The PDK used here is ASAP7 with modified .lib files: the timing, capacitance and power values were changed, while the .lef, .gds and wire RC files are unchanged. All results below are for the modified .lib, and differ from what the original PDK gives.

--- src/rtl/multicycle_controller_pkg.sv ---
// -----------------------------------------------------------------------------
// multicycle_controller_pkg : state, opcode/funct and ALU control encodings
// Rev 1.0
// -----------------------------------------------------------------------------
`default_nettype none

package multicycle_controller_pkg;

    typedef enum logic [3:0] {
        S_FETCH  = 4'd0,
        S_DECODE = 4'd1,
        S_MEMADR = 4'd2,
        S_MEMRD  = 4'd3,
        S_MEMWB  = 4'd4,
        S_MEMWR  = 4'd5,
        S_EXEC_R = 4'd6,
        S_RWB    = 4'd7,
        S_EXEC_I = 4'd8,
        S_IWB    = 4'd9,
        S_BRANCH = 4'd10
    } state_e;

    localparam logic [5:0] OP_RTYPE = 6'b000000;
    localparam logic [5:0] OP_LW    = 6'b100011;
    localparam logic [5:0] OP_SW    = 6'b101011;
    localparam logic [5:0] OP_ADDI  = 6'b001000;
    localparam logic [5:0] OP_BEQ   = 6'b000100;

    localparam logic [5:0] FN_ADD = 6'b100000;
    localparam logic [5:0] FN_SUB = 6'b100010;
    localparam logic [5:0] FN_AND = 6'b100100;
    localparam logic [5:0] FN_OR  = 6'b100101;
    localparam logic [5:0] FN_SLT = 6'b101010;
    localparam logic [5:0] FN_NOR = 6'b100111;

    localparam logic [3:0] ALU_ADD = 4'b0010;
    localparam logic [3:0] ALU_SUB = 4'b0110;
    localparam logic [3:0] ALU_AND = 4'b0000;
    localparam logic [3:0] ALU_OR  = 4'b0001;
    localparam logic [3:0] ALU_SLT = 4'b0111;
    localparam logic [3:0] ALU_NOR = 4'b1100;

    localparam logic [1:0] SRCB_REGB    = 2'b00;
    localparam logic [1:0] SRCB_FOUR    = 2'b01;
    localparam logic [1:0] SRCB_IMM     = 2'b10;
    localparam logic [1:0] SRCB_IMM_SL2 = 2'b11;

endpackage

`default_nettype wire

--- src/rtl/multicycle_controller_if.sv ---
// -----------------------------------------------------------------------------
// multicycle_controller_if : instruction fields, status and datapath controls
// Rev 1.0
// -----------------------------------------------------------------------------
`default_nettype none

interface multicycle_controller_if;
    logic [5:0]  opcode;
    logic [5:0]  funct;
    logic        zero;
    logic        mem_ready;
    logic        PCWrite;
    logic        PCWriteCond;
    logic        IorD;
    logic        MemRead;
    logic        MemWrite;
    logic        IRWrite;
    logic        MemtoReg;
    logic        RegDst;
    logic        RegWrite;
    logic        ALUSrcA;
    logic [1:0]  ALUSrcB;
    logic        PCSource;
    logic [3:0]  ALU_Control;
    logic        instr_done;
    logic        illegal;
    logic [31:0] retired;

    // master = control unit, slave = datapath / environment
    modport master (
        input  opcode, funct, zero, mem_ready,
        output PCWrite, PCWriteCond, IorD, MemRead, MemWrite, IRWrite,
               MemtoReg, RegDst, RegWrite, ALUSrcA, ALUSrcB, PCSource,
               ALU_Control, instr_done, illegal, retired
    );

    modport slave (
        output opcode, funct, zero, mem_ready,
        input  PCWrite, PCWriteCond, IorD, MemRead, MemWrite, IRWrite,
               MemtoReg, RegDst, RegWrite, ALUSrcA, ALUSrcB, PCSource,
               ALU_Control, instr_done, illegal, retired
    );
endinterface

`default_nettype wire

--- src/rtl/multicycle_controller_alu_decoder.sv ---
// -----------------------------------------------------------------------------
// alu_decoder : R-type funct field to ALU control code, with a valid flag
// Rev 1.0
// -----------------------------------------------------------------------------
`default_nettype none

module alu_decoder
    import multicycle_controller_pkg::*;
(
    input  logic [5:0] i_funct,
    output logic [3:0] o_alu_control,
    output logic       o_valid
);

    always_comb begin
        o_alu_control = ALU_ADD;
        o_valid       = 1'b1;
        case (i_funct)
            FN_ADD:  o_alu_control = ALU_ADD;
            FN_SUB:  o_alu_control = ALU_SUB;
            FN_AND:  o_alu_control = ALU_AND;
            FN_OR:   o_alu_control = ALU_OR;
            FN_SLT:  o_alu_control = ALU_SLT;
            FN_NOR:  o_alu_control = ALU_NOR;
            default: o_valid       = 1'b0;
        endcase
    end

endmodule

`default_nettype wire

--- src/rtl/multicycle_controller.sv ---
// -----------------------------------------------------------------------------
// multicycle_controller : Moore control FSM for a multicycle MIPS-subset core
// Rev 1.0
// -----------------------------------------------------------------------------
`default_nettype none

module multicycle_controller
    import multicycle_controller_pkg::*;
(
    input  logic                   clk,
    input  logic                   rst_n,
    multicycle_controller_if.master bus
);

    state_e      state_q, state_d;
    logic        instr_done_q, instr_done_d;
    logic        illegal_q, illegal_d;
    logic [31:0] retired_q, retired_d;
    logic [3:0]  w_fn_alu;
    logic        w_fn_valid;

    alu_decoder u_alu_decoder (
        .i_funct       (bus.funct),
        .o_alu_control (w_fn_alu),
        .o_valid       (w_fn_valid)
    );

    always_ff @(posedge clk or negedge rst_n) begin
        if (!rst_n) begin
            state_q      <= S_FETCH;
            instr_done_q <= 1'b0;
            illegal_q    <= 1'b0;
            retired_q    <= '0;
        end else begin
            state_q      <= state_d;
            instr_done_q <= instr_done_d;
            illegal_q    <= illegal_d;
            retired_q    <= retired_d;
        end
    end

    always_comb begin
        state_d          = state_q;
        instr_done_d     = 1'b0;
        illegal_d        = 1'b0;
        bus.PCWrite      = 1'b0;
        bus.PCWriteCond  = 1'b0;
        bus.IorD         = 1'b0;
        bus.MemRead      = 1'b0;
        bus.MemWrite     = 1'b0;
        bus.IRWrite      = 1'b0;
        bus.MemtoReg     = 1'b0;
        bus.RegDst       = 1'b0;
        bus.RegWrite     = 1'b0;
        bus.ALUSrcA      = 1'b0;
        bus.ALUSrcB      = SRCB_REGB;
        bus.PCSource     = 1'b0;
        bus.ALU_Control  = ALU_ADD;

        case (state_q)
            S_FETCH: begin
                bus.MemRead = 1'b1;
                bus.ALUSrcB = SRCB_FOUR;
                // Mealy strobes; reset holds the state in FETCH, so gate them too
                bus.IRWrite = bus.mem_ready & rst_n;
                bus.PCWrite = bus.mem_ready & rst_n;
                if (bus.mem_ready) state_d = S_DECODE;
            end
            S_DECODE: begin
                bus.ALUSrcB = SRCB_IMM_SL2;
                case (bus.opcode)
                    OP_RTYPE:     state_d = S_EXEC_R;
                    OP_LW, OP_SW: state_d = S_MEMADR;
                    OP_ADDI:      state_d = S_EXEC_I;
                    OP_BEQ:       state_d = S_BRANCH;
                    default: begin
                        state_d   = S_FETCH;
                        illegal_d = 1'b1;
                    end
                endcase
            end
            S_MEMADR: begin
                bus.ALUSrcA = 1'b1;
                bus.ALUSrcB = SRCB_IMM;
                state_d     = (bus.opcode == OP_LW) ? S_MEMRD : S_MEMWR;
            end
            S_MEMRD: begin
                bus.MemRead = 1'b1;
                bus.IorD    = 1'b1;
                if (bus.mem_ready) state_d = S_MEMWB;
            end
            S_MEMWB: begin
                bus.MemtoReg = 1'b1;
                bus.RegWrite = 1'b1;
                state_d      = S_FETCH;
                instr_done_d = 1'b1;
            end
            S_MEMWR: begin
                bus.MemWrite = 1'b1;
                bus.IorD     = 1'b1;
                if (bus.mem_ready) begin
                    state_d      = S_FETCH;
                    instr_done_d = 1'b1;
                end
            end
            S_EXEC_R: begin
                bus.ALUSrcA     = 1'b1;
                bus.ALUSrcB     = SRCB_REGB;
                bus.ALU_Control = w_fn_alu;
                if (w_fn_valid) begin
                    state_d = S_RWB;
                end else begin
                    state_d   = S_FETCH;
                    illegal_d = 1'b1;
                end
            end
            S_RWB: begin
                bus.RegDst   = 1'b1;
                bus.RegWrite = 1'b1;
                state_d      = S_FETCH;
                instr_done_d = 1'b1;
            end
            S_EXEC_I: begin
                bus.ALUSrcA = 1'b1;
                bus.ALUSrcB = SRCB_IMM;
                state_d     = S_IWB;
            end
            S_IWB: begin
                bus.RegWrite = 1'b1;
                state_d      = S_FETCH;
                instr_done_d = 1'b1;
            end
            S_BRANCH: begin
                // ALUOut already holds the target computed in DECODE
                bus.ALUSrcA     = 1'b1;
                bus.ALUSrcB     = SRCB_REGB;
                bus.ALU_Control = ALU_SUB;
                bus.PCWriteCond = 1'b1;
                bus.PCSource    = 1'b1;
                state_d         = S_FETCH;
                instr_done_d    = 1'b1;
            end
            default: state_d = S_FETCH;
        endcase

        retired_d = retired_q + {31'd0, instr_done_d};
    end

    assign bus.instr_done = instr_done_q;
    assign bus.illegal    = illegal_q;
    assign bus.retired    = retired_q;

endmodule

`default_nettype wire

--- src/flat_wrapper.sv ---
// flat-port wrapper written by rule: the top's interface ports become plain ports
module multicycle_controller_flat import multicycle_controller_pkg::*;
  (clk, rst_n, bus_opcode, bus_funct, bus_zero, bus_mem_ready, bus_PCWrite, bus_PCWriteCond, bus_IorD, bus_MemRead, bus_MemWrite, bus_IRWrite, bus_MemtoReg, bus_RegDst, bus_RegWrite, bus_ALUSrcA, bus_ALUSrcB, bus_PCSource, bus_ALU_Control, bus_instr_done, bus_illegal, bus_retired);
  multicycle_controller_if bus_i ();
  input  logic clk;
  input  logic rst_n;
  input wire logic [$bits(bus_i.opcode)-1:0] bus_opcode;
  input wire logic [$bits(bus_i.funct)-1:0] bus_funct;
  input wire logic [$bits(bus_i.zero)-1:0] bus_zero;
  input wire logic [$bits(bus_i.mem_ready)-1:0] bus_mem_ready;
  output wire logic [$bits(bus_i.PCWrite)-1:0] bus_PCWrite;
  output wire logic [$bits(bus_i.PCWriteCond)-1:0] bus_PCWriteCond;
  output wire logic [$bits(bus_i.IorD)-1:0] bus_IorD;
  output wire logic [$bits(bus_i.MemRead)-1:0] bus_MemRead;
  output wire logic [$bits(bus_i.MemWrite)-1:0] bus_MemWrite;
  output wire logic [$bits(bus_i.IRWrite)-1:0] bus_IRWrite;
  output wire logic [$bits(bus_i.MemtoReg)-1:0] bus_MemtoReg;
  output wire logic [$bits(bus_i.RegDst)-1:0] bus_RegDst;
  output wire logic [$bits(bus_i.RegWrite)-1:0] bus_RegWrite;
  output wire logic [$bits(bus_i.ALUSrcA)-1:0] bus_ALUSrcA;
  output wire logic [$bits(bus_i.ALUSrcB)-1:0] bus_ALUSrcB;
  output wire logic [$bits(bus_i.PCSource)-1:0] bus_PCSource;
  output wire logic [$bits(bus_i.ALU_Control)-1:0] bus_ALU_Control;
  output wire logic [$bits(bus_i.instr_done)-1:0] bus_instr_done;
  output wire logic [$bits(bus_i.illegal)-1:0] bus_illegal;
  output wire logic [$bits(bus_i.retired)-1:0] bus_retired;
  assign bus_i.opcode = bus_opcode;
  assign bus_i.funct = bus_funct;
  assign bus_i.zero = bus_zero;
  assign bus_i.mem_ready = bus_mem_ready;
  assign bus_PCWrite = bus_i.PCWrite;
  assign bus_PCWriteCond = bus_i.PCWriteCond;
  assign bus_IorD = bus_i.IorD;
  assign bus_MemRead = bus_i.MemRead;
  assign bus_MemWrite = bus_i.MemWrite;
  assign bus_IRWrite = bus_i.IRWrite;
  assign bus_MemtoReg = bus_i.MemtoReg;
  assign bus_RegDst = bus_i.RegDst;
  assign bus_RegWrite = bus_i.RegWrite;
  assign bus_ALUSrcA = bus_i.ALUSrcA;
  assign bus_ALUSrcB = bus_i.ALUSrcB;
  assign bus_PCSource = bus_i.PCSource;
  assign bus_ALU_Control = bus_i.ALU_Control;
  assign bus_instr_done = bus_i.instr_done;
  assign bus_illegal = bus_i.illegal;
  assign bus_retired = bus_i.retired;
  multicycle_controller u_core (.clk(clk), .rst_n(rst_n), .bus(bus_i));
endmodule
--- config.mk ---
export PLATFORM = asap7
export DESIGN_NAME = multicycle_controller_flat
export DESIGN_NICKNAME = d
export VERILOG_FILES = /design/src/rtl/multicycle_controller_pkg.sv /design/src/rtl/multicycle_controller_if.sv /design/src/rtl/multicycle_controller_alu_decoder.sv /design/src/rtl/multicycle_controller.sv /design/src/flat_wrapper.sv
export SDC_FILE = /design/constraint.sdc
export NUM_CORES = 1
export LEC_CHECK = 0
export BC_NLDM_LIB_FILES = /design/modified/asap7sc7p5t_AO_RVT_FF_nldm_211120.lib /design/modified/asap7sc7p5t_INVBUF_RVT_FF_nldm_220122.lib /design/modified/asap7sc7p5t_OA_RVT_FF_nldm_211120.lib /design/modified/asap7sc7p5t_SIMPLE_RVT_FF_nldm_211120.lib /design/modified/asap7sc7p5t_SEQ_RVT_FF_nldm_220123.lib
export BUFFER_PORTS_ARGS = -buffer_cell BUFx2_ASAP7_75t_R
export CAP_MARGIN = 20
export CORE_ASPECT_RATIO = 0.5
export CORE_UTILIZATION = 40
export CORNER = BC
export CTS_CLUSTER_SIZE = 10
export DETAILED_ROUTE_END_ITERATION = 7
export PLACE_DENSITY_LB_ADDON = 0.1
export SLEW_MARGIN = 20
export SYNTH_ARGS = -nofsm -noshare
export SYNTH_HDL_FRONTEND = slang
export SYNTH_HIERARCHICAL = 1
export SYNTH_MINIMUM_KEEP_SIZE = 0
export SYNTH_SLANG_ARGS = --single-unit
--- constraint.sdc ---
# times in ps, capacitances in fF
create_clock -name clk -period 260 [get_ports clk]
set_input_delay 52 -clock clk [delete_from_list [all_inputs] [get_ports clk]]
set_output_delay 52 -clock clk [all_outputs]
set_load 3 [all_outputs]
--- asap7_excerpts/config.mk ---
# From asap7/config.mk (excerpt)
# A value set with ?= is a default, which the design's own settings replace.
export DONT_USE_CELLS          = *x1p*_ASAP7* *xp*_ASAP7*
export DONT_USE_CELLS          += SDF* ICG*
export IO_PLACER_H             ?= M4
export IO_PLACER_V             ?= M5
export MIN_ROUTING_LAYER       ?= M2
export MIN_CLK_ROUTING_LAYER   ?= M4
export MAX_ROUTING_LAYER       ?= M7
--- asap7_excerpts/tech.lef ---
# From asap7/lef/asap7_tech_1x_201209.lef (excerpt)
LAYER M2
  TYPE ROUTING ;
  DIRECTION HORIZONTAL ;
  WIDTH 0.018 ;
  PITCH 0.045 0.036 ;
END M2
LAYER M3
  TYPE ROUTING ;
  DIRECTION VERTICAL ;
  PITCH 0.036 ;
  WIDTH 0.018 ;
END M3
LAYER M4
  TYPE ROUTING ;
  DIRECTION HORIZONTAL ;
  PITCH 0.048 ;
  WIDTH 0.024 ;
END M4
LAYER M5
  TYPE ROUTING ;
  DIRECTION VERTICAL ;
  PITCH 0.048 ;
  WIDTH 0.024 ;
END M5
LAYER M6
  TYPE ROUTING ;
  DIRECTION HORIZONTAL ;
  PITCH 0.064 ;
  WIDTH 0.032 ;
END M6
LAYER M7
  TYPE ROUTING ;
  DIRECTION VERTICAL ;
  PITCH 0.064 ;
  WIDTH 0.032 ;
  TYPE ROUTING ;
  DIRECTION VERTICAL ;
END M7
# From asap7/lef/asap7sc7p5t_28_R_1x_220121a.lef (excerpt)
SITE asap7sc7p5t
  CLASS CORE ;
  SIZE 0.054 BY 0.270 ;
END asap7sc7p5t
--- asap7_excerpts/setRC.tcl ---
# From asap7/setRC.tcl (excerpt)
# kohm/um and fF/um, for estimates until the routed wires are extracted.
set_layer_rc -layer M2 -resistance 4.62311E-02 -capacitance 1.84542E-01
set_layer_rc -layer M3 -resistance 3.63251E-02 -capacitance 1.53955E-01
set_layer_rc -layer M4 -resistance 2.03083E-02 -capacitance 1.89434E-01
set_layer_rc -layer M5 -resistance 1.93005E-02 -capacitance 1.71593E-01
set_layer_rc -layer M6 -resistance 1.18619E-02 -capacitance 1.76146E-01
set_layer_rc -layer M7 -resistance 1.25311E-02 -capacitance 1.47030E-01
set_wire_rc -signal -resistance 3.23151E-02 -capacitance 1.73323E-01
set_wire_rc -clock -resistance 5.13971E-02 -capacitance 1.44549E-01
--- asap7_excerpts/modified/cells.lib ---
/* Modified .lib (not the original ASAP7 values) */
/* An excerpt, not the whole library; the values are the modified ones that the flow read. Cells:
   for some kinds of gate, the type with the most instances after synthesis of run 1. It also covers
   part of the worst setup path after layout of run 1. Some of that path's arcs have their delay
   table, with only the index points near the path's slews and loads. Further tables are examples,
   with their first few index points only. Units and nominal conditions, the same in each file, are
   given once. Everything else is left out. */
/* /design/modified/asap7sc7p5t_AO_RVT_FF_nldm_211120.lib (modified) */
library (asap7sc7p5t_AO_RVT_FF_nldm_211120) {
  delay_model : table_lookup;
  capacitive_load_unit (1,ff);
  leakage_power_unit : "1pW";
  time_unit : "1ps";
  voltage_unit : "1V";
  nom_voltage : 0.77;
  lu_table_template (delay_template_7x7_x1) {
    variable_1 : input_net_transition;
    variable_2 : total_output_net_capacitance;
  }
  cell (AO21x1_ASAP7_75t_R) {
    area : 0.08748;
    leakage_power () {
      value : 45.1083;
    }
    pin (Y) {
      direction : output;
      function : "(A1 * A2) + (B)";
      max_capacitance : 46.08;
      timing () {
        related_pin : "A1";
        timing_sense : positive_unate;
        timing_type : combinational;
        cell_rise (delay_template_7x7_x1) {
          index_1 ("5, 10, 20");
          index_2 ("0.72, 1.44");
          values ( \
            "11.6902, 13.8468", \
            "12.5226, 14.6827", \
            "13.9008, 16.1004" \
          );
        }
      }
    }
    pin (A1) {
      direction : input;
      capacitance : 0.489806;
    }
    pin (A2) {
      direction : input;
      capacitance : 0.500997;
    }
    pin (B) {
      direction : input;
      capacitance : 0.501226;
    }
  }
}
/* /design/modified/asap7sc7p5t_INVBUF_RVT_FF_nldm_220122.lib (modified) */
library (asap7sc7p5t_INVBUF_RVT_FF_nldm_211120) {
  lu_table_template (delay_template_7x7_x1) {
    variable_1 : input_net_transition;
    variable_2 : total_output_net_capacitance;
  }
  power_lut_template (power_template_7x7_x1) {
    variable_1 : input_transition_time;
    variable_2 : total_output_net_capacitance;
  }
  cell (BUFx2_ASAP7_75t_R) {
    area : 0.0729;
    leakage_power () {
      value : 50.4476;
    }
    pin (Y) {
      direction : output;
      function : "A";
      max_capacitance : 92.16;
      timing () {
        related_pin : "A";
        timing_sense : positive_unate;
        timing_type : combinational;
        cell_fall (delay_template_7x7_x1) {
          index_1 ("5, 10");
          index_2 ("2.88, 5.76, 11.52");
          values ( \
            "10.6117, 13.2063, 17.9268", \
            "11.7267, 14.3013, 19.0204" \
          );
        }
      }
    }
    pin (A) {
      direction : input;
      capacitance : 0.55396;
    }
  }
  cell (INVx1_ASAP7_75t_R) {
    area : 0.04374;
    leakage_power () {
      value : 25.1145;
    }
    pin (Y) {
      direction : output;
      function : "!A";
      max_capacitance : 46.08;
      timing () {
        related_pin : "A";
        timing_sense : negative_unate;
        timing_type : combinational;
        cell_fall (delay_template_7x7_x1) {
          index_1 ("20, 40, 80");
          index_2 ("2.88, 5.76, 11.52");
          values ( \
            "8.61534, 12.7495, 20.6612", \
            "11.2166, 16.3499, 24.5441", \
            "14.4126, 21.3761, 31.821" \
          );
        }
      }
      internal_power () {
        related_pin : "A";
        rise_power (power_template_7x7_x1) {
          index_1 ("5, 10");
          index_2 ("0.72, 1.44");
          values ( \
            "0.202948, 0.209018", \
            "0.195404, 0.199057" \
          );
        }
      }
    }
    pin (A) {
      direction : input;
      capacitance : 0.608507;
    }
  }
}
/* /design/modified/asap7sc7p5t_OA_RVT_FF_nldm_211120.lib (modified) */
library (asap7sc7p5t_OA_RVT_FF_nldm_211120) {
  lu_table_template (delay_template_7x7_x1) {
    variable_1 : input_net_transition;
    variable_2 : total_output_net_capacitance;
  }
  cell (OA21x2_ASAP7_75t_R) {
    area : 0.10206;
    leakage_power () {
      value : 46.1733;
    }
    pin (Y) {
      direction : output;
      function : "(A1 * B) + (A2 * B)";
      max_capacitance : 92.16;
      timing () {
        related_pin : "A1";
        timing_sense : positive_unate;
        timing_type : combinational;
        cell_rise (delay_template_7x7_x1) {
          index_1 ("5, 10, 20");
          index_2 ("1.44, 2.88, 5.76");
          values ( \
            "17.6737, 20.5333, 25.4315", \
            "19.3252, 22.1854, 27.0798", \
            "22.4914, 25.3222, 30.2066" \
          );
        }
      }
    }
    pin (A1) {
      direction : input;
      capacitance : 0.476135;
    }
    pin (A2) {
      direction : input;
      capacitance : 0.499337;
    }
    pin (B) {
      direction : input;
      capacitance : 0.489967;
    }
  }
}
/* /design/modified/asap7sc7p5t_SIMPLE_RVT_FF_nldm_211120.lib (modified) */
library (asap7sc7p5t_SIMPLE_RVT_FF_nldm_250407) {
  lu_table_template (delay_template_7x7) {
    variable_1 : input_net_transition;
    variable_2 : total_output_net_capacitance;
  }
  power_lut_template (power_template_7x7) {
    variable_1 : input_transition_time;
    variable_2 : total_output_net_capacitance;
  }
  cell (AND2x2_ASAP7_75t_R) {
    area : 0.08748;
    cell_leakage_power : 77.6811;
    leakage_power () {
      value : 77.6811;
    }
    pin (Y) {
      direction : output;
      function : "(A * B)";
      max_capacitance : 92.16;
    }
    pin (A) {
      direction : input;
      capacitance : 0.565527;
    }
    pin (B) {
      direction : input;
      capacitance : 0.577011;
    }
  }
  cell (AND3x1_ASAP7_75t_R) {
    area : 0.08748;
    pin (Y) {
      direction : output;
      function : "(A * B * C)";
      max_capacitance : 46.08;
      timing () {
        related_pin : "C";
        timing_sense : positive_unate;
        timing_type : combinational;
        cell_fall (delay_template_7x7) {
          index_1 ("5, 10, 20");
          index_2 ("1.44, 2.88, 5.76");
          values ( \
            "9.63007, 12.1721, 17.0441", \
            "10.8387, 13.386, 18.2596", \
            "12.9297, 15.4997, 20.3758" \
          );
        }
      }
    }
    pin (A) {
      direction : input;
      capacitance : 0.653322;
    }
    pin (B) {
      direction : input;
      capacitance : 0.612447;
    }
    pin (C) {
      direction : input;
      capacitance : 0.645417;
    }
  }
  cell (NAND2x1_ASAP7_75t_R) {
    area : 0.08748;
    cell_leakage_power : 40.8928;
    leakage_power () {
      value : 40.8928;
    }
    pin (Y) {
      direction : output;
      function : "(!A) + (!B)";
      max_capacitance : 46.08;
      timing () {
        related_pin : "A";
        timing_sense : negative_unate;
        timing_type : combinational;
        cell_rise (delay_template_7x7) {
          index_1 ("5, 10, 20");
          index_2 ("0.72, 1.44");
          values ( \
            "4.65296, 5.85432", \
            "5.63639, 6.84492", \
            "7.37658, 8.81454" \
          );
        }
      }
    }
    pin (A) {
      direction : input;
      capacitance : 1.00345;
    }
    pin (B) {
      direction : input;
      capacitance : 1.00491;
    }
  }
  cell (NOR2x1_ASAP7_75t_R) {
    area : 0.08748;
    cell_leakage_power : 22.9365;
    leakage_power () {
      value : 22.9365;
    }
    pin (Y) {
      direction : output;
      function : "(!A * !B)";
      max_capacitance : 46.08;
      timing () {
        related_pin : "A";
        timing_sense : negative_unate;
        timing_type : combinational;
        cell_rise (delay_template_7x7) {
          index_1 ("5, 10, 20");
          index_2 ("0.72, 1.44, 2.88");
          values ( \
            "6.38392, 8.16131, 11.6376", \
            "7.53061, 9.36473, 12.8585", \
            "9.00791, 11.1947, 15.0768" \
          );
        }
      }
    }
    pin (A) {
      direction : input;
      capacitance : 0.751714;
    }
    pin (B) {
      direction : input;
      capacitance : 0.761891;
    }
  }
  cell (OR3x1_ASAP7_75t_R) {
    area : 0.08748;
    cell_leakage_power : 49.5086;
    leakage_power () {
      value : 49.5086;
    }
    pin (Y) {
      direction : output;
      function : "(A) + (B) + (C)";
      max_capacitance : 46.08;
      timing () {
        related_pin : "C";
        timing_sense : positive_unate;
        timing_type : combinational;
        cell_fall (delay_template_7x7) {
          index_1 ("5, 10, 20");
          index_2 ("0.72, 1.44, 2.88");
          values ( \
            "18.5632, 20.9763, 24.98", \
            "19.3945, 21.8067, 25.8094", \
            "20.9951, 23.3961, 27.4007" \
          );
        }
      }
    }
    pin (A) {
      direction : input;
      capacitance : 0.627547;
    }
    pin (B) {
      direction : input;
      capacitance : 0.58866;
    }
    pin (C) {
      direction : input;
      capacitance : 0.620417;
    }
  }
  cell (TIEHIx1_ASAP7_75t_R) {
    area : 0.04374;
    cell_leakage_power : 0.397829;
    leakage_power () {
      value : 0.397829;
    }
    pin (H) {
      direction : output;
      function : "1";
    }
  }
  cell (XNOR2x2_ASAP7_75t_R) {
    area : 0.16038;
    cell_leakage_power : 104.968;
    leakage_power () {
      value : 104.968;
    }
    pin (Y) {
      direction : output;
      function : "(A * B) + (!A * !B)";
      max_capacitance : 92.16;
      timing () {
        related_pin : "A";
        timing_sense : non_unate;
        timing_type : combinational;
        cell_rise (delay_template_7x7) {
          index_1 ("5, 10, 20");
          index_2 ("1.44, 2.88, 5.76");
          values ( \
            "13.0632, 14.4917, 17.0563", \
            "13.7911, 15.223, 17.785", \
            "15.0651, 16.4952, 19.0638" \
          );
        }
      }
      internal_power () {
        related_pin : "B";
        rise_power (power_template_7x7) {
          index_1 ("5, 10, 20");
          index_2 ("1.44, 2.88, 5.76");
          values ( \
            "1.35814, 1.37957, 1.39776", \
            "1.34516, 1.36531, 1.38461", \
            "1.3373, 1.35785, 1.37733" \
          );
        }
      }
    }
    pin (A) {
      direction : input;
      capacitance : 0.974016;
    }
    pin (B) {
      direction : input;
      capacitance : 0.912906;
    }
  }
}
/* /design/modified/asap7sc7p5t_SEQ_RVT_FF_nldm_220123.lib (modified) */
library (asap7sc7p5t_SEQ_RVT_FF_nldm_220123) {
  lu_table_template (delay_template_7x7) {
    variable_1 : input_net_transition;
    variable_2 : total_output_net_capacitance;
  }
  power_lut_template (passive_power_template_7x1) {
    variable_1 : input_transition_time;
  }
  cell (DFFASRHQNx1_ASAP7_75t_R) {
    area : 0.37908;
    leakage_power () {
      value : 81.9885;
    }
    pin (QN) {
      direction : output;
      function : "IQN";
      max_capacitance : 46.08;
      timing () {
        related_pin : "CLK";
        timing_sense : non_unate;
        timing_type : rising_edge;
        cell_rise (delay_template_7x7) {
          index_1 ("5, 10");
          index_2 ("5.76, 11.52");
          values ( \
            "42.5474, 55.0593", \
            "43.7071, 56.2471" \
          );
        }
      }
    }
    pin (CLK) {
      direction : input;
      capacitance : 0.367301;
      internal_power () {
        when : "(!D * !RESETN * !SETN * !QN)";
        rise_power (passive_power_template_7x1) {
          index_1 ("5, 10");
          values ( \
            "0.291015, 0.286804" \
          );
        }
      }
    }
    pin (D) {
      direction : input;
      capacitance : 0.455103;
    }
    pin (RESETN) {
      direction : input;
      capacitance : 0.586124;
    }
    pin (SETN) {
      direction : input;
      capacitance : 0.850056;
    }
    ff (IQN,IQNN) {
      clear : "!SETN";
      clocked_on : "CLK";
      next_state : "!D";
      preset : "!RESETN";
    }
  }
}
# results with the modified .lib
# --- Yosys cells after proc, flatten, opt, wreduce, memory -nomap -nowiden ---
# Index checks and enable logic that the tools add are counted.
totals:
  reg_bits: 38
  output_inout_bits: 51
  wordCells: 66
op_classes:
  addsub: 1
  n_eq_ne: 23
  n_mux: 25
  bitwise_logic: 1
  reduce_logical: 12
ops:
  columns: ["cell", "n"]
  rows:
  - ["6-bit equality test, second input constant", 8]
  - ["32-bit by 1-bit adder with 32-bit output", 1]
  - ["4-bit one-hot mux with 7 select lines", 1]
  - ["4-bit one-hot mux with 5 select lines", 1]
  - ["4-bit by 3-bit equality test with 1-bit output, second input constant", 4]
  - ["4-bit one-hot mux with 4 select lines", 1]
  - ["1-bit two-way mux", 13]
  - ["4-bit equality test, second input constant", 3]
  - ["4-bit two-way mux", 3]
  - ["4-bit by 2-bit equality test with 1-bit output, second input constant", 2]
  - ["4-bit one-hot mux with 2 select lines", 1]
  - ["2-bit OR reduction", 4]
  - ["4-bit OR reduction", 2]
  - ["6-bit by 3-bit equality test with 1-bit output, second input constant", 1]
  - ["6-bit by 4-bit equality test with 1-bit output, second input constant", 1]
  - ["6-bit logical NOT", 1]
  - ["3-bit two-way mux", 2]
  - ["2-bit != test, second input constant", 3]
  - ["2-bit one-hot mux with 3 select lines", 1]
  - ["6-bit OR reduction", 1]
  - ["5-bit OR reduction", 1]
  - ["4-bit by 1-bit equality test with 1-bit output, second input constant", 1]
  - ["4-bit logical NOT", 1]
  - ["1-bit one-hot mux with 2 select lines", 2]
  - ["3 further kinds", 3]

# --- Depth between registers and ports, before layout ---
# Gate-level depths: netlist of run 1.
depth:
  depth_word: 5
  mapped_depth: 9
  ltp_nobuf: 8

# --- Modules after synthesis ---
# The synthesis of run 1 kept the hierarchy.
by_module_without_submodules:
  columns: ["module", "n_inst", "cells_per_inst", "area_each_um2"]
  rows:
  - ["multicycle_controller", 1, 248, 33.971]
  - ["alu_decoder", 1, 20, 1.706]

# --- Worst setup path after synthesis of run 1 ---
# Ideal clock, no wire load.
synth_timing:
  path_kind: "register to register"
  from: "reg u_core.retired_q[8], in the netlist u_core/bus.retired[8]"
  to: "reg u_core.retired_q[25], in the netlist u_core/bus.retired[25]"
  setup_ps: 11.2
  arrival_time_ps: 177.0
  required_time_ps: 248.8
  slack_ps: 71.8
  stages_incl_launch_ff: 7
  path_buffers: 0
  synth_period_minus_slack_ps: 188.2
  cell_sequence: "DFFASRHQNx1 -> OR2x2 -> OR4x1 -> OR2x6 -> OR3x1 -> OR5x1 -> XNOR2x1"
synth_between:
  elab_chain_len: 1
synth_lines:
  columns: ["item", "line", "text"]
  rows:
  - ["from (decl)", "multicycle_controller.sv:18", "logic [31:0] retired_q, retired_d;"]
  - ["from (signal assigned)", "multicycle_controller.sv:38", "retired_q <= retired_d;"]
  - ["32-bit by 1-bit adder with 32-bit output", "multicycle_controller.sv:146", "retired_d = retired_q + {31'd0, instr_done_d};"]
  - ["named net u_core.retired_d[25]", "multicycle_controller.sv:18", null]
# The timed path passes the listed nets, and every way through them passes these cells.
# A chain may end at the register's enable or synchronous reset.

# --- Worst setup path in the final report of run 1 ---
layout_timing:
  from: "reg u_core.state_q[1]"
  to: "out bus_ALUSrcB[1]"
layout_between:
  elab_chain_len: 3
  elab_cells_between_ends: 6
  classes_between: "3 x eq/ne; 1 x mux; 2 x reduce/logical"
layout_lines:
  columns: ["item", "line", "text"]
  rows:
  - ["from (decl)", "multicycle_controller.sv:15", "state_e state_q, state_d;"]
  - ["from (signal assigned)", "multicycle_controller.sv:35", "state_q <= state_d;"]
  - ["4-bit by 2-bit equality test with 1-bit output / 4-bit equality test (equally long branches)", "multicycle_controller.sv:60", "case (state_q)"]
  - ["2-bit OR reduction (no source line)", null, null]
  - ["2-bit one-hot mux with 3 select lines (*)", "multicycle_controller.sv:60", null]
  - ["to (decl)", "flat_wrapper.sv:21", "output wire logic [$bits(bus_i.ALUSrcB)-1:0] bus_ALUSrcB;"]
# Mark *: on every way between the ends. The rest lies on a longest branch, timed or not.

# --- Use of the excerpt's cells after synthesis of run 1 ---
synth_cells_by_type:
  columns: ["cell", "n", "total_area_um2"]
  rows:
  - ["INVx1", 48, 2.100]
  - ["DFFASRHQNx1", 38, 14.405]
  - ["XNOR2x2", 29, 4.651]
  - ["OR3x1", 24, 2.100]
  - ["AND2x2", 15, 1.312]
  - ["AO21x1", 13, 1.137]
  - ["BUFx2", 13, 0.948]
  - ["AND3x1", 12, 1.050]
  - ["OA21x2", 8, 0.816]
  - ["NAND2x1", 7, 0.612]
  - ["NOR2x1", 6, 0.525]
  - ["TIEHIx1", 1, 0.044]
  - ["types not in the excerpt (15)", 54, 5.978]
  - ["all cells", 268, 35.677]

# --- Slew, load and delay along the final worst setup path of run 1 ---
# With extracted wires. A load is pins plus wire; the timer also models wire resistance, so a delay can differ from the table's value at that load.
layout_path_start:
  path_kind: "register to output"
  launch_clock_arrival_ps: 26.6
layout_arcs:
  columns: ["cell", "arc", "edge_in_out", "input_wire_delay_ps", "in_slew_ps", "output_load_fF", "cell_delay_ps", "t_out_ps"]
  rows:
  - ["DFFASRHQNx1", "CLK -> QN", "rise -> rise", 0.0, 10.0, 9.29, 50.2, 76.8]
  - ["INVx1", "A -> Y", "rise -> fall", 2.3, 52.1, 3.15, 12.6, 91.7]
  - ["AND2x2", "A -> Y", "fall -> fall", 0.1, 16.5, 2.85, 14.9, 106.7]
  - ["AND3x1", "C -> Y", "fall -> fall", 0.2, 7.9, 1.57, 10.5, 117.5]
  - ["OR3x1", "C -> Y", "fall -> fall", 0.1, 7.4, 0.79, 19.2, 136.8]
  - ["BUFx2", "A -> Y", "fall -> fall", 0.0, 8.2, 3.27, 11.5, 148.3]
layout_capture:
  arrival_time_ps: 148.6
  required_time_ps: 208.0
  slack_ps: 59.4

# results with the modified .lib
==> results.yml, run 1 <==
run_status:
  status: "completed"
power_and_ir_drop:
  vdd_ir_drop_max_mv: 3.68
  sequential_share_of_power: 0.301
  p_total_w: 0.000855
  netSwitchingPower_w: 0.000313
  switching_share: 0.366
  pwr-share-comb: 0.531
  pleak_nw: 16.3
  clockPowerShare: 0.169
  power.internal_w: 0.000543
  power_density_nw_per_um2: 19600
sta:
  min_period_over_period: 0.772
  final.min_clock_period_ps: 201
  clock_skew_ps: 2.23
  unrepaired_setup_endpoints_after_global_routing: "no"
  hold_viol_final: 0
  max_freq_mhz: 4980
  worstMarginPinSlew_ps: 60.1
  hold-worst-slack_ps: 30.3
  finalSetupTns_ps: 0
  setup_viol: 0
  drv_slew: 0
  slew_hr: 0.812
worst_setup_path:
  worstPathRequired_ps: 208
  cp.arrival_ps: 149
  setup.worst_path.start_class: "register"
  critical_path_class: "reg2out"
  critical_path.max_fanout: 11
  worst_setup_path_end_kind: "output pin"
placed_design:
  post-dp-hpwl_um: 579
  place_congestion: 0.548
  placement.io_buffers: 65
grt:
  first_pass_grt_wire_length_mm: 1.22
  grt_max_degree: 39
  gr-usage-all-layers: 0.0706
  grt.overflow.total: 0
  first_global_vias: 2589
worst_hold_path:
  hold_path.class: "reg2reg"
die:
  die_h_um: 8.68
  die_area_um2: 133
  start_util: 0.414
  die_w_um: 15.4
  core_region_area_um2: 86.1
  cell_rows: 24
  ios: 67
logic_synthesis:
  most_used_standard_cell_by_instance_count_after_synthesis: "INVx1"
  netlist_top_cells_count: "INVx1, DFFASRHQNx1, XNOR2x2"
  synth_top_cells_by_area: "DFFASRHQNx1, XNOR2x2, OR4x1, INVx1, OR3x1"
  synthFlopType: "DFFASRHQNx1"
  synth_largest_area_cell: "DFFASRHQNx1"
  yosys_register_bits: 38
  synth_sequential_area_ratio: 0.404
  synth-warning-count: 34
  fraction_of_post_synthesis_cell_area_in_the_top_cell_type_by_area: 0.404
  postSynthCellCount: 268
  synth_async_sr_flop_share: 1.00
  post_synth_instance_area_um2: 35.7
  synth_cell_type_count: 27
  average_cell_area_after_synthesis_um2: 0.133
drt:
  wl_m4_um: 67
  drt-pass1-iter-count: 2
  post_detailed_route_wirelength_per_cell_um: 1.79
  m3_wirelength_um: 350
  detail_route.wirelength_um: 747
  drt-vias-per-instance: 6.60
  detail_route.iter0.violations: 41
  route.antenna.remaining_nets: 0
  num_vias: 2754
  drc: 0
  routedLengthm2_um: 298
layout:
  layout.filler_cells: 497
  finish.net_count: 384
  area_delta_synth_final_pct: 22.6
  drive_gt1_frac: 0.388
  antennaDiodeCount: 0
cts:
  tritoncts: "built"
  cts.repair.resized: 0
  cts_inserted_buffers: 5
  clock_sinks: 38
  insertion_delay_ps: 27
  clkSlewWorstSetupHoldPaths_ps: 11
  clk_path_buf_depth: 2
  cts_setup_buffers: 0
  cts_hold_buffers: 0
  ctsRootBufferMaster: "BUFx4"
  h-tree-depth: 2
job:
  max_cap_violations: 0
## state kept, by name, indices dropped and copies added, names as in the netlist
name and count:
u_core/bus.retired 32, u_core/bus.instr_done 1, u_core/state_q 4, u_core/bus.illegal 1
## metal layers
| metal | global-route usage | vias to the layer above | share of wire |
|---|---|---|---|
| M7 | 0 | - | 0 |
| M1 | - | 1047 | - |
| M2 | 0.157 | 1504 | 0.40 |
| M6 | 0 | 0 | 0 |
| M5 | 0.0233 | 0 | 0.040 |
| M4 | 0.0319 | 42 | 0.090 |
| M3 | 0.134 | 161 | 0.47 |
## power groups by stage
stage               logic [W]  registers (W)  clock network (W)
floorplan            0.000371       0.000248                  0
global placement     0.000454       0.000261                  0
detailed placement   0.000455       0.000261                  0
CTS                  0.000456       0.000258           0.000147
global route         0.000474       0.000260           0.000153
finish               0.000454       0.000257           0.000144
## cells in the final DEF (no fill, tap or decap)
cell type	netlist	layout
OR5x1	5	5
NOR2x1	6	6
XNOR2x2	29	29
BUFx4	0	5
AO21x1	13	13
OAI21x1	3	3
OR2x6	1	1
AND3x1	12	12
OR3x1	24	24
INVx1	48	48
AO221x1	1	1
BUFx3	1	5
XNOR2x1	2	2
AOI21x1	2	2
TIEHIx1	1	38
OA21x2	8	8
OA211x2	4	4
NAND2x1	7	7
AND4x1	2	2
OR2x2	3	3
DFFASRHQNx1	38	38
AND4x2	2	2
INVx2	2	2
BUFx12	0	1
XOR2x2	1	1
OR4x1	21	21
AO32x1	4	4
AND2x2	15	15
BUFx2	13	67
## per-stage QoR
step / setup slack, ps / utilization / cells / area, um^2
global placement: 52.6 / 0.498 / 409 / 42.8
detailed placement: 52.7 / 0.498 / 409 / 42.8
floorplan: 71.8 / - / 305 / 37.3
CTS: 59.6 / 0.508 / 417 / 43.7
finish: 59.4 / 0.508 / 417 / 43.7
global route: 53.7 / 0.508 / 417 / 43.7
## critical path, cell delays in order (launching register included)
cell and delay (ps):
DFFASRHQNx1 50, INVx1 13, AND2x2 15, AND3x1 11
OR3x1 19, BUFx2 12
## worst paths after layout
check | start | end | slack [ps] | depth (start not counted)
min in group asynchronous | rst_n | u_core/bus.retired[21] | 37 | 2
max reg2reg | u_core/bus.retired[8] | u_core/bus.retired[29] | 60 | 6
max | u_core/state_q[1] | bus_ALUSrcB[1] | 59 | 5
max in group asynchronous | rst_n | u_core/bus.illegal | 206 | 2
min reg2reg | u_core/bus.retired[25] | u_core/bus.retired[25] | 30 | 2
min | u_core/bus.retired[25] | u_core/bus.retired[25] | 30 | 2
## area by class of cell
cell class | instances | area [um^2] | area share
clock buffer | 8 | 0.889 | 0.0203
inverter | 50 | 2.22 | 0.0507
multi-input combinational | 165 | 18.0 | 0.411
sequential | 38 | 14.4 | 0.329
tap | 48 | 1.40 | 0.0320
tie | 38 | 1.66 | 0.0380
timing repair buffer | 70 | 5.18 | 0.118
## kinds of logic (layout without fill, tap and decap cells)
| logic type | count (synthesis) | count (layout) | share of synthesized area |
|---|---|---|---|
| AND/OR/NAND/NOR | 98 | 98 | 0.258 |
| other | 1 | 38 | 0.00123 |
| buffers and inverters | 64 | 128 | 0.0911 |
| AO/OA/AOI/OAI | 35 | 35 | 0.101 |
| XOR/XNOR | 32 | 32 | 0.145 |
| flip-flops | 38 | 38 | 0.404 |
(Power assumes the default switching activity.)
==> run 2, diff against run 1 <==
--- a/config.mk
+++ b/config.mk
@@ -5,6 +5,7 @@
 export SDC_FILE = /design/constraint.sdc
 export NUM_CORES = 1
 export LEC_CHECK = 0
+export ABC_AREA = 1
 export BC_NLDM_LIB_FILES = /design/modified/asap7sc7p5t_AO_RVT_FF_nldm_211120.lib /design/modified/asap7sc7p5t_INVBUF_RVT_FF_nldm_220122.lib /design/modified/asap7sc7p5t_OA_RVT_FF_nldm_211120.lib /design/modified/asap7sc7p5t_SIMPLE_RVT_FF_nldm_211120.lib /design/modified/asap7sc7p5t_SEQ_RVT_FF_nldm_220123.lib
 export BUFFER_PORTS_ARGS = -buffer_cell BUFx2_ASAP7_75t_R
 export CAP_MARGIN = 20
==> constraint.sdc (replaced) <==
# times in ps, capacitances in fF
create_clock -name clk -period 165 [get_ports clk]
set_input_delay 33 -clock clk [delete_from_list [all_inputs] [get_ports clk]]
set_output_delay 33 -clock clk [all_outputs]
set_load 3 [all_outputs]
# results with the modified .lib
==> run 2 against run 1 <==
Power grew 56%. Final cell count increased by 24%. Via count rose by 12%. Combinational power is 55% higher. First-iteration DRC count up 54%. Synthesized cell count up 26%. Sequential share of layout area is 6.0 points lower. Critical path type unchanged. Critical endpoint unchanged. Highest routed layer unchanged.
==> results.yml, run 2 <==
run_status:
  status: "completed"
drt:
  routedLengthm2_um: 358
  route.antenna.remaining_nets: 0
  highest_layer: "M5"
  post_detailed_route_wirelength_per_cell_um: 1.68
  detail_route.wirelength_um: 870
  wl_m4_um: 81
  drc: 0
  drt-pass1-iter-count: 4
  drt-vias-per-instance: 5.95
  detail_route.iter0.violations: 63
  num_vias: 3087
  m3_wirelength_um: 403
logic_synthesis:
  netlist_top_cells_count: "INVx1, NAND2x1, DFFASRHQNx1"
  synth_largest_area_cell: "DFFASRHQNx1"
  synth_sequential_area_ratio: 0.342
  post_synth_instance_area_um2: 42.2
  average_cell_area_after_synthesis_um2: 0.125
  synth-warning-count: 34
  most_used_standard_cell_by_instance_count_after_synthesis: "INVx1"
  fraction_of_post_synthesis_cell_area_in_the_top_cell_type_by_area: 0.342
  synth_async_sr_flop_share: 1.00
  synthFlopType: "DFFASRHQNx1"
  postSynthCellCount: 337
  synth_cell_type_count: 29
  synth_top_cells_by_area: "DFFASRHQNx1, NAND2x1, NAND3x1, XOR2x2, INVx1"
  yosys_register_bits: 38
grt:
  first_pass_grt_wire_length_mm: 1.42
  grt_max_degree: 39
  grt.overflow.total: 0
  gr-usage-all-layers: 0.0719
  first_global_vias: 3031
cts:
  clkSlewWorstSetupHoldPaths_ps: 10
  cts_inserted_buffers: 5
  h-tree-depth: 2
  cts_hold_buffers: 0
  tritoncts: "built"
  clk_path_buf_depth: 2
  clock_sinks: 38
  insertion_delay_ps: 27
  ctsRootBufferMaster: "BUFx4"
layout:
  instances_no_fill: 519
  mostFrequentLayoutCell: "INVx1"
  drive_gt1_frac: 0.343
  final_core_utilization: 0.526
  multi_input_comb_area_um2: 23.9
  area_delta_synth_final_pct: 26.7
  layout.filler_cells: 560
  antennaDiodeCount: 0
  finish.net_count: 482
  final_cell_mix: "INVx1, BUFx2, NAND2x1, DFFASRHQNx1, TIEHIx1"
  max_ffs_per_register: 32
  register_area_um2: 14.4
placed_design:
  place_congestion: 0.571
  placed_cells_incl_taps: 491
  placement.io_buffers: 65
  post-dp-hpwl_um: 688
worst_setup_path:
  worst_path_max_delay_cell: "DFFASRHQNx1"
  critical_path.max_fanout: 3
  worstPathCellList: "BUFx3 > NAND2x1 > INVx2 > AND2x2 > INVx1 > NAND2x1 > AO21x1 > BUFx3"
  setup.worst_path.start_class: "register"
  worst_setup_path_end_kind: "output pin"
  worstPathRequired_ps: 132
  critical_path_class: "reg2out"
  cp.arrival_ps: 130
  max_stage_delay_ps: 35
worst_hold_path:
  hold_path.class: "in2async"
power_and_ir_drop:
  p_total_w: 0.00133
  vdd_ir_drop_max_mv: 4.73
  power_density_nw_per_um2: 24900
  pleak_nw: 19.0
die:
  die_w_um: 16.5
  core_region_area_um2: 102
  start_util: 0.415
  die_h_um: 9.26
  cell_rows: 26
  ios: 67
  die_area_um2: 153
sta:
  hold-worst-slack_ps: 20.4
  clock_skew_ps: 1.73
  drv_slew: 0
  max_freq_mhz: 6140
  hold_viol_final: 0
  min_period_over_period: 0.987
  worstMarginPinSlew_ps: 52.3
  setup_viol: 0
  final.min_clock_period_ps: 163
  slew_hr: 0.837
  unrepaired_setup_endpoints_after_global_routing: "yes"
job:
  max_cap_violations: 0
==> run 2: cell types whose count changed after synthesis, sizes merged, moves of 4 or more <==
| cell | delta |
|---|---|
| NAND2 | +58 |
| OA211 | -4 |
| OR3 | -24 |
| AO21 | -4 |
| INV | +39 |
| NOR2 | +21 |
| XOR2 | +24 |
| NAND3 | +28 |
| OA21 | -8 |
| OR5 | -5 |
| OR4 | -16 |
| XNOR2 | -31 |
| BUF | -12 |
| AO32 | -4 |
==> run 2: path summary, 6_finish.rpt <==
| check | start | to | slack, ps | depth (start not counted) |
|---|---|---|---|---|
| max in group asynchronous | rst_n | u_core/bus.retired[8] | 130 | 2 |
| worst max register to register | u_core/state_q[1] | u_core/bus.retired[28] | 7 | 11 |
| worst min register to register | u_core/bus.retired[25] | u_core/bus.retired[25] | 30 | 1 |
| min in group clk | bus_mem_ready | u_core/state_q[0] | 23 | 5 |
| worst max-delay path | u_core/state_q[2] | bus_ALUSrcB[1] | 2 | 8 |
| worst min-delay path | rst_n | u_core/bus.retired[30] | 20 | 2 |
==> run 2: cell families (layout without fill, tap and decap cells) <==
| family | Yosys count | count (layout) | share of synthesized area |
|---|---|---|---|
| AOI/OAI and AO/OA | 16 | 16 | 0.0391 |
| xor gates and xnor gates | 25 | 25 | 0.0958 |
| and+or+nand+nor | 166 | 166 | 0.423 |
| other | 1 | 38 | 0.00104 |
| DFF | 38 | 38 | 0.342 |
| buffers and inverters | 91 | 184 | 0.0992 |
==> run 2: worst max-delay path, delay by kind of cell, from the launching register on <==
family / cells / cell delay [ps]
AOI/OAI and AO/OA: 1 / 15
buffers and inverters: 4 / 31
DFF: 1 / 35
and+or+nand+nor: 3 / 21
==> run 2: repair_timing <==
item,CTS,global route
gates resized for setup,7,6
endpoints found under the setup margin,3,8
setup buffers,8,12
pin swaps,4,6
endpoints found under the hold margin,0,0
==> run 2: layer usage <==
layer | global-route usage | vias up
M7 | 0 | -
M6 | 0 | 0
M5 | 0.0199 | 0
M4 | 0.0300 | 31
M3 | 0.136 | 156
M2 | 0.166 | 1670
M1 | - | 1230
==> run 2: power breakdown <==
group	switching (W)	total (W)	internal, W
registers	0.0000486	0.000355	0.000307
logic	0.000364	0.000702	0.000338
clock network	0.0000991	0.000274	0.000175
total	0.000511	0.00133	0.000820
==> run 2: cell type report <==
class	instances	area share
tie cells	38	0.0311
inverters	89	0.0770
multi-input cells	207	0.447
repair buffers	87	0.126
flip-flops and latches	38	0.270
clock buffers	8	0.0205
well taps	52	0.0284
==> run 2: stage by stage <==
| stage | setup slack [ps] | setup TNS [ps] | instance area (um^2) |
|---|---|---|---|
| floorplan | 23.7 | 0 | 43.8 |
| global placement | 10.4 | 0 | 50.1 |
| detailed placement | 9.20 | 0 | 50.1 |
| CTS | -0.347 | -0.347 | 52.1 |
| global route | -2.11 | -4.06 | 53.4 |
| finish | 2.12 | 0 | 53.4 |
